==> config.mk <==
export PLATFORM = ihp-sg13g2
export DESIGN_NAME = bus_cycle_responder
export DESIGN_NICKNAME = d
export VERILOG_FILES = /design/src/rtl/bus_pkg.sv /design/src/rtl/wait_counter.sv /design/src/rtl/bus_cycle_responder.sv
export SDC_FILE = /design/constraint.sdc
export NUM_CORES = 1
export LEC_CHECK = 0
export BUFFER_PORTS_ARGS = -buffer_cell sg13g2_buf_2
export CORE_MARGIN = 20
export CORE_UTILIZATION = 57
export DETAILED_ROUTE_END_ITERATION = 10
export GPL_TIMING_DRIVEN = 0
export PLACE_DENSITY = 0.8
export SYNTH_ARGS = -nofsm -noshare
export SYNTH_HDL_FRONTEND = slang
export SYNTH_SLANG_ARGS = --single-unit
export TNS_END_PERCENT = 30
==> constraint.sdc <==
create_clock -name Clock -period 1.6 [get_ports Clock]
set_input_delay 0.24 -clock Clock [delete_from_list [all_inputs] [get_ports Clock]]
set_output_delay 0.24 -clock Clock [all_outputs]
set_load 0.1 [all_outputs]
==> src/rtl/bus_pkg.sv <==
// bus_pkg: shared types and defaults for the 68000 bus-cycle responder.
//   target_e       latched target code reported on Target
//   state_e        responder FSM states
//   DEF_*          default wait-state counts, timeout and counter width
//   decode_target  priority decode of the decoder select lines
//   multi_select   true when two or more selects are high
package bus_pkg;

  typedef enum logic [2:0] {
    TGT_NONE     = 3'd0,
    TGT_ROM      = 3'd1,
    TGT_RAM      = 3'd2,
    TGT_IO       = 3'd3,
    TGT_DRAM     = 3'd4,
    TGT_CAN      = 3'd5,
    TGT_OFFBOARD = 3'd6
  } target_e;

  typedef enum logic [1:0] {
    ST_IDLE  = 2'd0,
    ST_WAIT  = 2'd1,
    ST_ACK   = 2'd2,
    ST_ERROR = 2'd3
  } state_e;

  localparam int DEF_ROM_WAIT = 1;
  localparam int DEF_RAM_WAIT = 1;
  localparam int DEF_IO_WAIT  = 2;
  localparam int DEF_CAN_WAIT = 4;
  localparam int DEF_TIMEOUT  = 255;
  localparam int DEF_CNT_W    = 8;

  // sel bit order: [0] ROM, [1] RAM, [2] IO, [3] DRAM, [4] CAN, [5] OffBoard
  function automatic target_e decode_target(input logic [5:0] sel);
    target_e tgt;
    tgt = TGT_NONE;
    if (sel[0])      tgt = TGT_ROM;
    else if (sel[1]) tgt = TGT_RAM;
    else if (sel[2]) tgt = TGT_IO;
    else if (sel[3]) tgt = TGT_DRAM;
    else if (sel[4]) tgt = TGT_CAN;
    else if (sel[5]) tgt = TGT_OFFBOARD;
    return tgt;
  endfunction

  function automatic logic multi_select(input logic [5:0] sel);
    return ($countones(sel) > 1);
  endfunction

endpackage

==> src/rtl/wait_counter.sv <==
// wait_counter: loadable down-counter with zero flag, used for the
// per-region wait-state count. Load has priority over decrement, and the
// count holds at zero rather than wrapping.
//   i_clk       clock, rising edge
//   i_rst_n     asynchronous active-low reset (count -> 0)
//   i_load      load i_load_val this edge
//   i_load_val  value to load
//   i_dec       decrement this edge if nonzero
//   o_zero      count is zero
module wait_counter #(
  parameter int W = 8
) (
  input  logic         i_clk,
  input  logic         i_rst_n,
  input  logic         i_load,
  input  logic [W-1:0] i_load_val,
  input  logic         i_dec,
  output logic         o_zero
);

  logic [W-1:0] r_count;

  always_ff @(posedge i_clk or negedge i_rst_n) begin
    if (!i_rst_n) begin
      r_count <= '0;
    end else if (i_load) begin
      r_count <= i_load_val;
    end else if (i_dec && (r_count != '0)) begin
      r_count <= r_count - W'(1);
    end
  end

  assign o_zero = (r_count == '0);

endmodule

==> src/rtl/bus_cycle_responder.sv <==
// bus_cycle_responder: target-side responder for the 68000 bus cycle.
// Latches the selected region when AS_L is first sampled low, counts that
// region's wait states (or waits for DRAM ready / external DTACK), then
// drives DTACK_L. BERR_L is driven if nothing answers within TIMEOUT cycles.
//   Clock, Reset_L         clock / async active-low reset
//   AS_L, UDS_L, LDS_L     CPU address and data strobes
//   *Select_H, OffBoard... decoder select lines
//   DramReady_H            DRAM data ready (level)
//   ExtDtack_L             off-board acknowledge
//   DTACK_L, BERR_L        registered handshakes back to the CPU
//   Target                 latched target code
//   MultiSelect_H          one-cycle pulse: overlapping selects at cycle start
//
// state    | meaning
// ---------+-----------------------------------------------------------
// ST_IDLE  | no cycle; waiting for AS_L sampled low
// ST_WAIT  | cycle in progress; counting waits / timeout, awaiting ready
// ST_ACK   | DTACK_L asserted until AS_L sampled high
// ST_ERROR | BERR_L asserted until AS_L sampled high
module bus_cycle_responder
  import bus_pkg::*;
#(
  parameter int ROM_WAIT = DEF_ROM_WAIT,
  parameter int RAM_WAIT = DEF_RAM_WAIT,
  parameter int IO_WAIT  = DEF_IO_WAIT,
  parameter int CAN_WAIT = DEF_CAN_WAIT,
  parameter int TIMEOUT  = DEF_TIMEOUT,
  parameter int CNT_W    = DEF_CNT_W
) (
  input  logic       Clock,
  input  logic       Reset_L,
  input  logic       AS_L,
  input  logic       UDS_L,
  input  logic       LDS_L,
  input  logic       OnChipRomSelect_H,
  input  logic       OnChipRamSelect_H,
  input  logic       IOSelect_H,
  input  logic       DramSelect_H,
  input  logic       CanBusSelect_H,
  input  logic       OffBoardMemory_H,
  input  logic       DramReady_H,
  input  logic       ExtDtack_L,
  output logic       DTACK_L,
  output logic       BERR_L,
  output logic [2:0] Target,
  output logic       MultiSelect_H
);

  state_e            r_state;
  target_e           r_target;
  logic              r_dtack_l;
  logic              r_berr_l;
  logic              r_multi;
  logic [CNT_W-1:0]  r_tcnt;

  logic [5:0]        w_sel;
  target_e           w_sel_target;
  logic [CNT_W-1:0]  w_load_val;
  logic              w_load;
  logic              w_dec;
  logic              w_wait_zero;
  logic              w_ready;
  logic              w_strobe;
  logic              w_timeout;
  logic              w_go_ack;

  assign w_sel = {OffBoardMemory_H, CanBusSelect_H, DramSelect_H,
                  IOSelect_H, OnChipRamSelect_H, OnChipRomSelect_H};
  assign w_sel_target = decode_target(w_sel);

  always_comb begin
    w_load_val = '0;
    case (w_sel_target)
      TGT_ROM: w_load_val = CNT_W'(ROM_WAIT);
      TGT_RAM: w_load_val = CNT_W'(RAM_WAIT);
      TGT_IO:  w_load_val = CNT_W'(IO_WAIT);
      TGT_CAN: w_load_val = CNT_W'(CAN_WAIT);
      default: w_load_val = '0;
    endcase
  end

  always_comb begin
    w_ready = 1'b0;
    case (r_target)
      TGT_ROM, TGT_RAM, TGT_IO, TGT_CAN: w_ready = w_wait_zero;
      TGT_DRAM:                          w_ready = DramReady_H;
      TGT_OFFBOARD:                      w_ready = ~ExtDtack_L;
      default:                           w_ready = 1'b0;
    endcase
  end

  assign w_strobe  = ~UDS_L | ~LDS_L;
  assign w_timeout = (r_tcnt == CNT_W'(TIMEOUT - 1));
  assign w_go_ack  = w_ready & w_strobe;

  // The wait count only advances on edges that fall through to the
  // "keep waiting" branch, so it stays in step with the timeout counter.
  assign w_load = (r_state == ST_IDLE) & ~AS_L;
  assign w_dec  = (r_state == ST_WAIT) & ~AS_L & ~w_timeout & ~w_go_ack;

  wait_counter #(.W(CNT_W)) u_wait_counter (
    .i_clk      (Clock),
    .i_rst_n    (Reset_L),
    .i_load     (w_load),
    .i_load_val (w_load_val),
    .i_dec      (w_dec),
    .o_zero     (w_wait_zero)
  );

  always_ff @(posedge Clock or negedge Reset_L) begin
    if (!Reset_L) begin
      r_state   <= ST_IDLE;
      r_target  <= TGT_NONE;
      r_dtack_l <= 1'b1;
      r_berr_l  <= 1'b1;
      r_multi   <= 1'b0;
      r_tcnt    <= '0;
    end else begin
      r_multi <= 1'b0;
      case (r_state)
        ST_IDLE: begin
          if (!AS_L) begin
            r_target <= w_sel_target;
            r_multi  <= multi_select(w_sel);
            r_tcnt   <= '0;
            r_state  <= ST_WAIT;
          end
        end
        ST_WAIT: begin
          if (AS_L) begin
            r_state <= ST_IDLE;
          end else if (w_timeout) begin
            r_berr_l <= 1'b0;
            r_state  <= ST_ERROR;
          end else if (w_go_ack) begin
            r_dtack_l <= 1'b0;
            r_state   <= ST_ACK;
          end else if (r_tcnt != {CNT_W{1'b1}}) begin
            r_tcnt <= r_tcnt + CNT_W'(1);
          end
        end
        ST_ACK: begin
          if (AS_L) begin
            r_dtack_l <= 1'b1;
            r_state   <= ST_IDLE;
          end
        end
        ST_ERROR: begin
          if (AS_L) begin
            r_berr_l <= 1'b1;
            r_state  <= ST_IDLE;
          end
        end
        default: r_state <= ST_IDLE;
      endcase
    end
  end

  assign DTACK_L       = r_dtack_l;
  assign BERR_L        = r_berr_l;
  assign Target        = r_target;
  assign MultiSelect_H = r_multi;

endmodule

# [After elaboration in Yosys (flattened, before gate mapping)]
# Index checks and enable logic that the tools add are counted.
[totals] register_bits=24 input_bits=13 output_inout_bits=6 elab_cells=101
[classes] addsub=7 n_lt_le_gt_ge=1 eq_ne=26 muxes=32 bitwise_logic=12 reduce_logical=16
[op_table] op="2-to-1 mux 8 bit" n=7
[op_table] op="2-to-1 mux 3 bit" n=6
[op_table] op="inequality test 2 bit, second input constant" n=8
[op_table] op="one-hot mux 8 bit (2 select lines)" n=1
[op_table] op="== test 3 x 2 -> 1 bit, second input constant" n=4
[op_table] op="== test 3 bit, second input constant" n=4
[op_table] op="2-to-1 mux 2 bit" n=5
[op_table] op="one-hot mux 3 bit (3 select lines)" n=1
[op_table] op="adder 8 x 1 -> 8 bit, second input constant" n=1
[op_table] op="== test 8 bit, second input constant" n=1
[op_table] op="zero test 8 bit" n=1
[op_table] op="2-to-1 mux 1 bit" n=8
[op_table] op="inequality test 8 bit, second input constant" n=1
[op_table] op="nonzero test 2 bit" n=4
[op_table] op="nonzero test 8 bit" n=1
[op_table] op="subtractor 8 x 1 -> 8 bit, second input constant" n=1
[op_table] op="adder 1 x 1 -> 2 bit" n=3
[op_table] op="== test 3 x 1 -> 1 bit, second input constant" n=2
[op_table] op="inverter 1 bit" n=6
[op_table] op="one-hot mux 2 bit (3 select lines)" n=1
[op_table] op="AND reduction 6 bit" n=1
[op_table] op="AND 1 bit" n=5
[op_table] op="AND reduction 5 bit" n=1
[op_table] op="adder 3 x 2 -> 4 bit" n=1
[op_table] op="16 further kinds" n=20

# [Depth between registers and ports, before layout]
[depth] depth_word=10 mapped_depth=6 ltp_nobuf=5

# [By module]
# From an unflattened synthesis, not the netlist that was laid out.
[unflattened] cells_unflattened=178 hier_area_um2=2676.1
[modules_own_cells] module="bus_cycle_responder" instances=1 cells_each=126 area_per_inst_um2=1830.7 seq_area_each_um2=783.8
[modules_own_cells] module="wait_counter" instances=1 cells_each=52 area_per_inst_um2=845.4 seq_area_each_um2=391.9

# [Worst setup path before layout]
# No wires, ideal clock.
[synth_timing] kind="register to register" from="register r_target[2] (netlist: Target[2])" to="register u_wait_counter.r_count[4]" setup_time_ps=119 arrival_ps=1366 required_ps=1481 setup_slack_ps=115 path_stages_with_launch=7 path_buffers=1 synth_period_minus_slack_ps=1485 path_cell_list="dfrbpq_1 nand2_1 a221oi_1 a221oi_1 buf_4 and2_1 a21o_1"
[synth_between] elab_chain_cells=8 word_cells_on_any_way=13 classes_between="6 x eq/ne; 1 x mux; 3 x bitwise; 3 x reduce/logical"
[synth_rtl] item="from (decl)" line="bus_cycle_responder.sv:50" text="target_e r_target;"
[synth_rtl] item="from (signal assigned)" line="bus_cycle_responder.sv:123" text="r_target <= w_sel_target;"
[synth_rtl] item="== test 3 x 1 -> 1 bit, or another cell as far along" line="bus_cycle_responder.sv:84" text="case (r_target)"
[synth_rtl] item="OR reduction 4 bit" line="bus_cycle_responder.sv:84"
[synth_rtl] item="one-hot mux 1 bit (3 select lines) (*)" line="bus_cycle_responder.sv:84"
[synth_rtl] item="AND 1 bit (*)" line="bus_cycle_responder.sv:94" text="assign w_go_ack = w_ready & w_strobe;"
[synth_rtl] item="inverter 1 bit (*)" line="bus_cycle_responder.sv:99" text="assign w_dec = (r_state == ST_WAIT) & ~AS_L & ~w_timeout & ~w_go_ack;"
[synth_rtl] item="AND 1 bit (*)" line="bus_cycle_responder.sv:99"
[synth_rtl] item="logical AND 1 bit (*)" line="wait_counter.sv:28" text="end else if (i_dec && (r_count != '0)) begin"
[synth_rtl] item="nonzero test 2 bit (no line) (*)"
[synth_rtl] item="to (signal assigned)" line="wait_counter.sv:27" text="r_count <= i_load_val;"
[synth_rtl] item="to (signal assigned)" line="wait_counter.sv:29" text="r_count <= r_count - W'(1);"
[synth_rtl] item="to (decl)" line="wait_counter.sv:21" text="logic [W-1:0] r_count;"
# Every way passes the cells marked *; elsewhere a longest branch is shown, timed or not.
# A chain may end at the register's enable or synchronous reset.

# [Worst setup path after layout]
[layout_timing] from="register r_state[0]" to="register u_wait_counter.r_count[7]"
[layout_between] elab_chain_cells=6 word_cells_on_any_way=9 classes_between="1 x eq/ne; 1 x mux; 4 x bitwise; 3 x reduce/logical"
[layout_rtl] item="from (decl)" line="bus_cycle_responder.sv:49" text="state_e r_state;"
[layout_rtl] item="from (signal assigned)" line="bus_cycle_responder.sv:112" text="r_state <= ST_IDLE;"
[layout_rtl] item="from (signal assigned)" line="bus_cycle_responder.sv:126" text="r_state <= ST_WAIT;"
[layout_rtl] item="from (signal assigned)" line="bus_cycle_responder.sv:131" text="r_state <= ST_IDLE;"
[layout_rtl] item="== test 2 x 1 -> 1 bit" line="bus_cycle_responder.sv:99"
[layout_rtl] item="AND 1 bit (3 in series)" line="bus_cycle_responder.sv:99"
[layout_rtl] item="logical AND 1 bit" line="wait_counter.sv:28"
[layout_rtl] item="nonzero test 2 bit (no line)"
# Parallel ways exist; a longest one is shown, timed or not.

==> flow_summary_export.csv <==
group,metric,value,unit
sta,rsz0062_at_grt,"false",
synthesis,synth-xor-area-share,0,%
routing,avgViaCountPerCell,6.60,
worst_setup_path,path_class,"flop to flop",
worst_setup_path,crit_start,"r_state[0]$_DFFE_PN0P_",
synthesis,yosysWarningCount,1,
worst_setup_path,slowest_stage,"dfrbpq_1",
routing,totalWireLength,4.67,mm
worst_setup_path,cpPeakStageDelay,0.26,ns
cells_and_area,antennaDiodeCount,0,
floorplan,core,4290,um2
global_route,grt_busiest_layer,"Metal2",
placement,hpwl,3.71,mm
synthesis,synth_compound_area_share,17.8,%
clock_network,cts_tree,"done",
clock_network,clk_pin_slew,0.07,ns
run_status,outcome,"finished, final reports clean",
sta,finalCriticalPeriod,1.44,ns
synthesis,synth_area_leaders,"dfrbpq_1, o21ai_1, nand2_1, nand3_1, a21oi_1",
clock_network,cts_sinks,24,
clock_network,cts_root_buffer,"buf_2",
placement,routabilityCongestion,0.513,
synthesis,synth_comb_area_leader,"simple AND/OR/NAND/NOR gates",
routing,drt_iter0_drc,96,
sta,fmax,693,MHz
sta,slew_headroom,86.4,%
sta,hold_ws,0.178,ns
global_route,antenna_found_initial,0,
synthesis,avgSynthCellArea,14.6,um2
synthesis,synth_area_leader_cell,"dfrbpq_1",
worst_setup_path,reg2reg_from,"r_state[0]$_DFFE_PN0P_",
worst_setup_path,crit_fanout,8,
synthesis,syn_inst,175,
global_route,grt_pass1_wl,7.46,mm
sta,hold_viol_final,0,
global_route,grt_use_metal4,0,%
clock_network,clock_latency,0.21,ns
worst_setup_path,critPathTopFamily,"simple AND/OR/NAND/NOR gates",
synthesis,synth-simple-area-share,30.4,%
floorplan,die-area,11500,um2
placement,port_buffers,18,
floorplan,io_pins,19,
clock_network,numCtsBuffers,5,
cells_and_area,layout_common_cells,"dfrbpq_1, o21ai_1, buf_2, nand2_1, inv_1",
run,maxCapViolations,0,
global_route,grt_pass1_vias,1286,
global_route,grtUsageTotal,5.95,%
floorplan,fp.dieH,107,um
routing,drt_pre_antenna_iters,4,
min_path,hp-start,"AS_L",
routing,num_vias,1373,
routing,wl_per_cell,22.5,um
clock_network,cts_max_level,2,
sta,tightestPinTransition,0.341,ns
sta,period_share,90.2,%
cells_and_area,nFillCells,225,
global_route,grt_use_metal3,8.59,%
synthesis,synth_top_area_share,45.9,%
synthesis,ys_seq_elements,24,
cells_and_area,fin_nets,223,
synthesis,syn_area,2560,um2
power_and_ir_drop,p_per_area,703,nW/um2
floorplan,die_w,107,um
synthesis,synth.distinct_cells,24,
sta,setup_viol,0,
cells_and_area,drive_gt1_share,12.0,%
floorplan,rows,17,
synthesis,syn_nets,188,
routing,antenna_left,0,
sta,fin_worst_skew,0.00945,ns
floorplan,tap_cells,0,
clock_network,hold_buffers,0,
floorplan,start_util,59.8,%
cells_and_area,area_growth,11.1,%
synthesis,synth_seq_area_share,45.9,%
global_route,metal2_usage,16.2,%
global_route,grt_max_degree,9,
power_and_ir_drop,max-vdd-ir-drop,0.00645,V
worst_setup_path,start_kind,"flop",
sta,fin_setup_tns,0,ns
power_and_ir_drop,p_leak,0.102,uW
worst_setup_path,crit_required,1.69,ns
sta,slew_viol_final,0,
min_path,hp-class,"primary input to flop",
sta,drv_fanout,0,
worst_setup_path,cp-end-kind,"flop",
worst_setup_path,crit_arrival,1.54,ns
global_route,overflow,0,
routing,drc,0,
synthesis,synth_mux_area_share,1.42,%
cells_and_area,final_common_cell,"dfrbpq_1",
clock_network,clockBufferDepth,2,
worst_setup_path,path_cells,"nor2b_2 > nand2_1 > a221oi_1 > buf_4 > buf_1 > nand3_1 > and3_1",
worst_setup_path,critPathBufInv,2,
[per-layer routing]
metal   vias up  wire [um]  part of all wire (%)
Metal1      706          -                     -
Metal2      602       2610                    56
Metal3       65       1790                    38
Metal4        0        275                   5.9
Metal5        -          0                     0
[layout make-up]
type                    instances  area [um2]  share of cell area [%]
inverters                      16        87.1                    3.06
repair buffers                 28         236                    8.28
flip-flops and latches         24        1180                    41.3
multi-input cells             132        1280                    44.8
plain buffers                   3        29.0                    1.02
clock buffers                   5        45.4                    1.59
[power by group]
part | internal [uW] | switching [uW]
clock network | 62.6 | 121
registers | 1010 | 104
logic | 248 | 456
total | 1320 | 680
[kinds of logic (layout without fill, tap and decap cells)]
family / Yosys count / count (layout)
buf+inv: 19 / 52
mux: 2 / 2
flops: 24 / 24
compound gates: 45 / 45
simple gates: 85 / 85
[Yosys cell counts]
master / number
dfrbpq_1: 24
and4_1: 2
buf_4: 1
nand3b_1: 5
nor4_1: 1
buf_1: 2
nor2_1: 10
and3_1: 3
nand2_1: 18
nor3_1: 8
nor2b_1: 5
o21ai_1: 23
nand3_1: 13
and2_1: 8
a21o_1: 5
a21oi_1: 10
or4_1: 2
a221oi_1: 5
inv_1: 16
mux2_1: 2
a22oi_1: 2
or2_1: 2
nand2b_1: 5
nand4_1: 3
[path summary, 6_finish.rpt]
check | to | slack (ns) | depth (start not counted)
setup / recovery | u_wait_counter.r_count[7]$_DFFE_PN0P_ | 0.16 | 7
max in group asynchronous | u_wait_counter.r_count[1]$_DFFE_PN0P_ | 1.00 | 3
hold reg to reg | u_wait_counter.r_count[7]$_DFFE_PN0P_ | 0.30 | 1
min in group asynchronous | r_state[1]$_DFFE_PN0P_ | 0.44 | 3
setup reg to reg | u_wait_counter.r_count[7]$_DFFE_PN0P_ | 0.16 | 7
hold / removal | r_state[1]$_DFFE_PN0P_ | 0.18 | 2
[metrics by stage]
stage | power (uW) | std cells | utilization [%] | worst slack, ns | cell area (um2)
after floorplan | 1630 | 175 | - | 0.115 | 2560
after global placement | 1770 | 193 | 63.6 | 0.163 | 2730
after detailed placement | 1810 | 201 | 65.0 | 0.00961 | 2790
after CTS | 1980 | 206 | 66.0 | 0.0528 | 2830
after global routing | 2100 | 208 | 66.4 | 0.0458 | 2850
final | 2000 | 208 | 66.4 | 0.157 | 2850
[state kept, by name, indices dropped and copies added, names as in the netlist]
signal,count
u_wait_counter.r_count,8
r_state,2
Target,3
DTACK_L,1
BERR_L,1
r_tcnt,8
MultiSelect_H,1
[what timing repair did]
action                     CTS  global route
resized for setup            0             1
setup buffers                0             2
setup endpoints to repair    0             5
[worst register-to-register path, stage delays in order, from the launching register on]
cell,delay (ns)
dfrbpq_1,0.26
nor2b_2,0.22
nand2_1,0.11
a221oi_1,0.17
buf_4,0.17
buf_1,0.15
nand3_1,0.14
and3_1,0.12
Note: power is estimated with default switching activity, not from simulation.
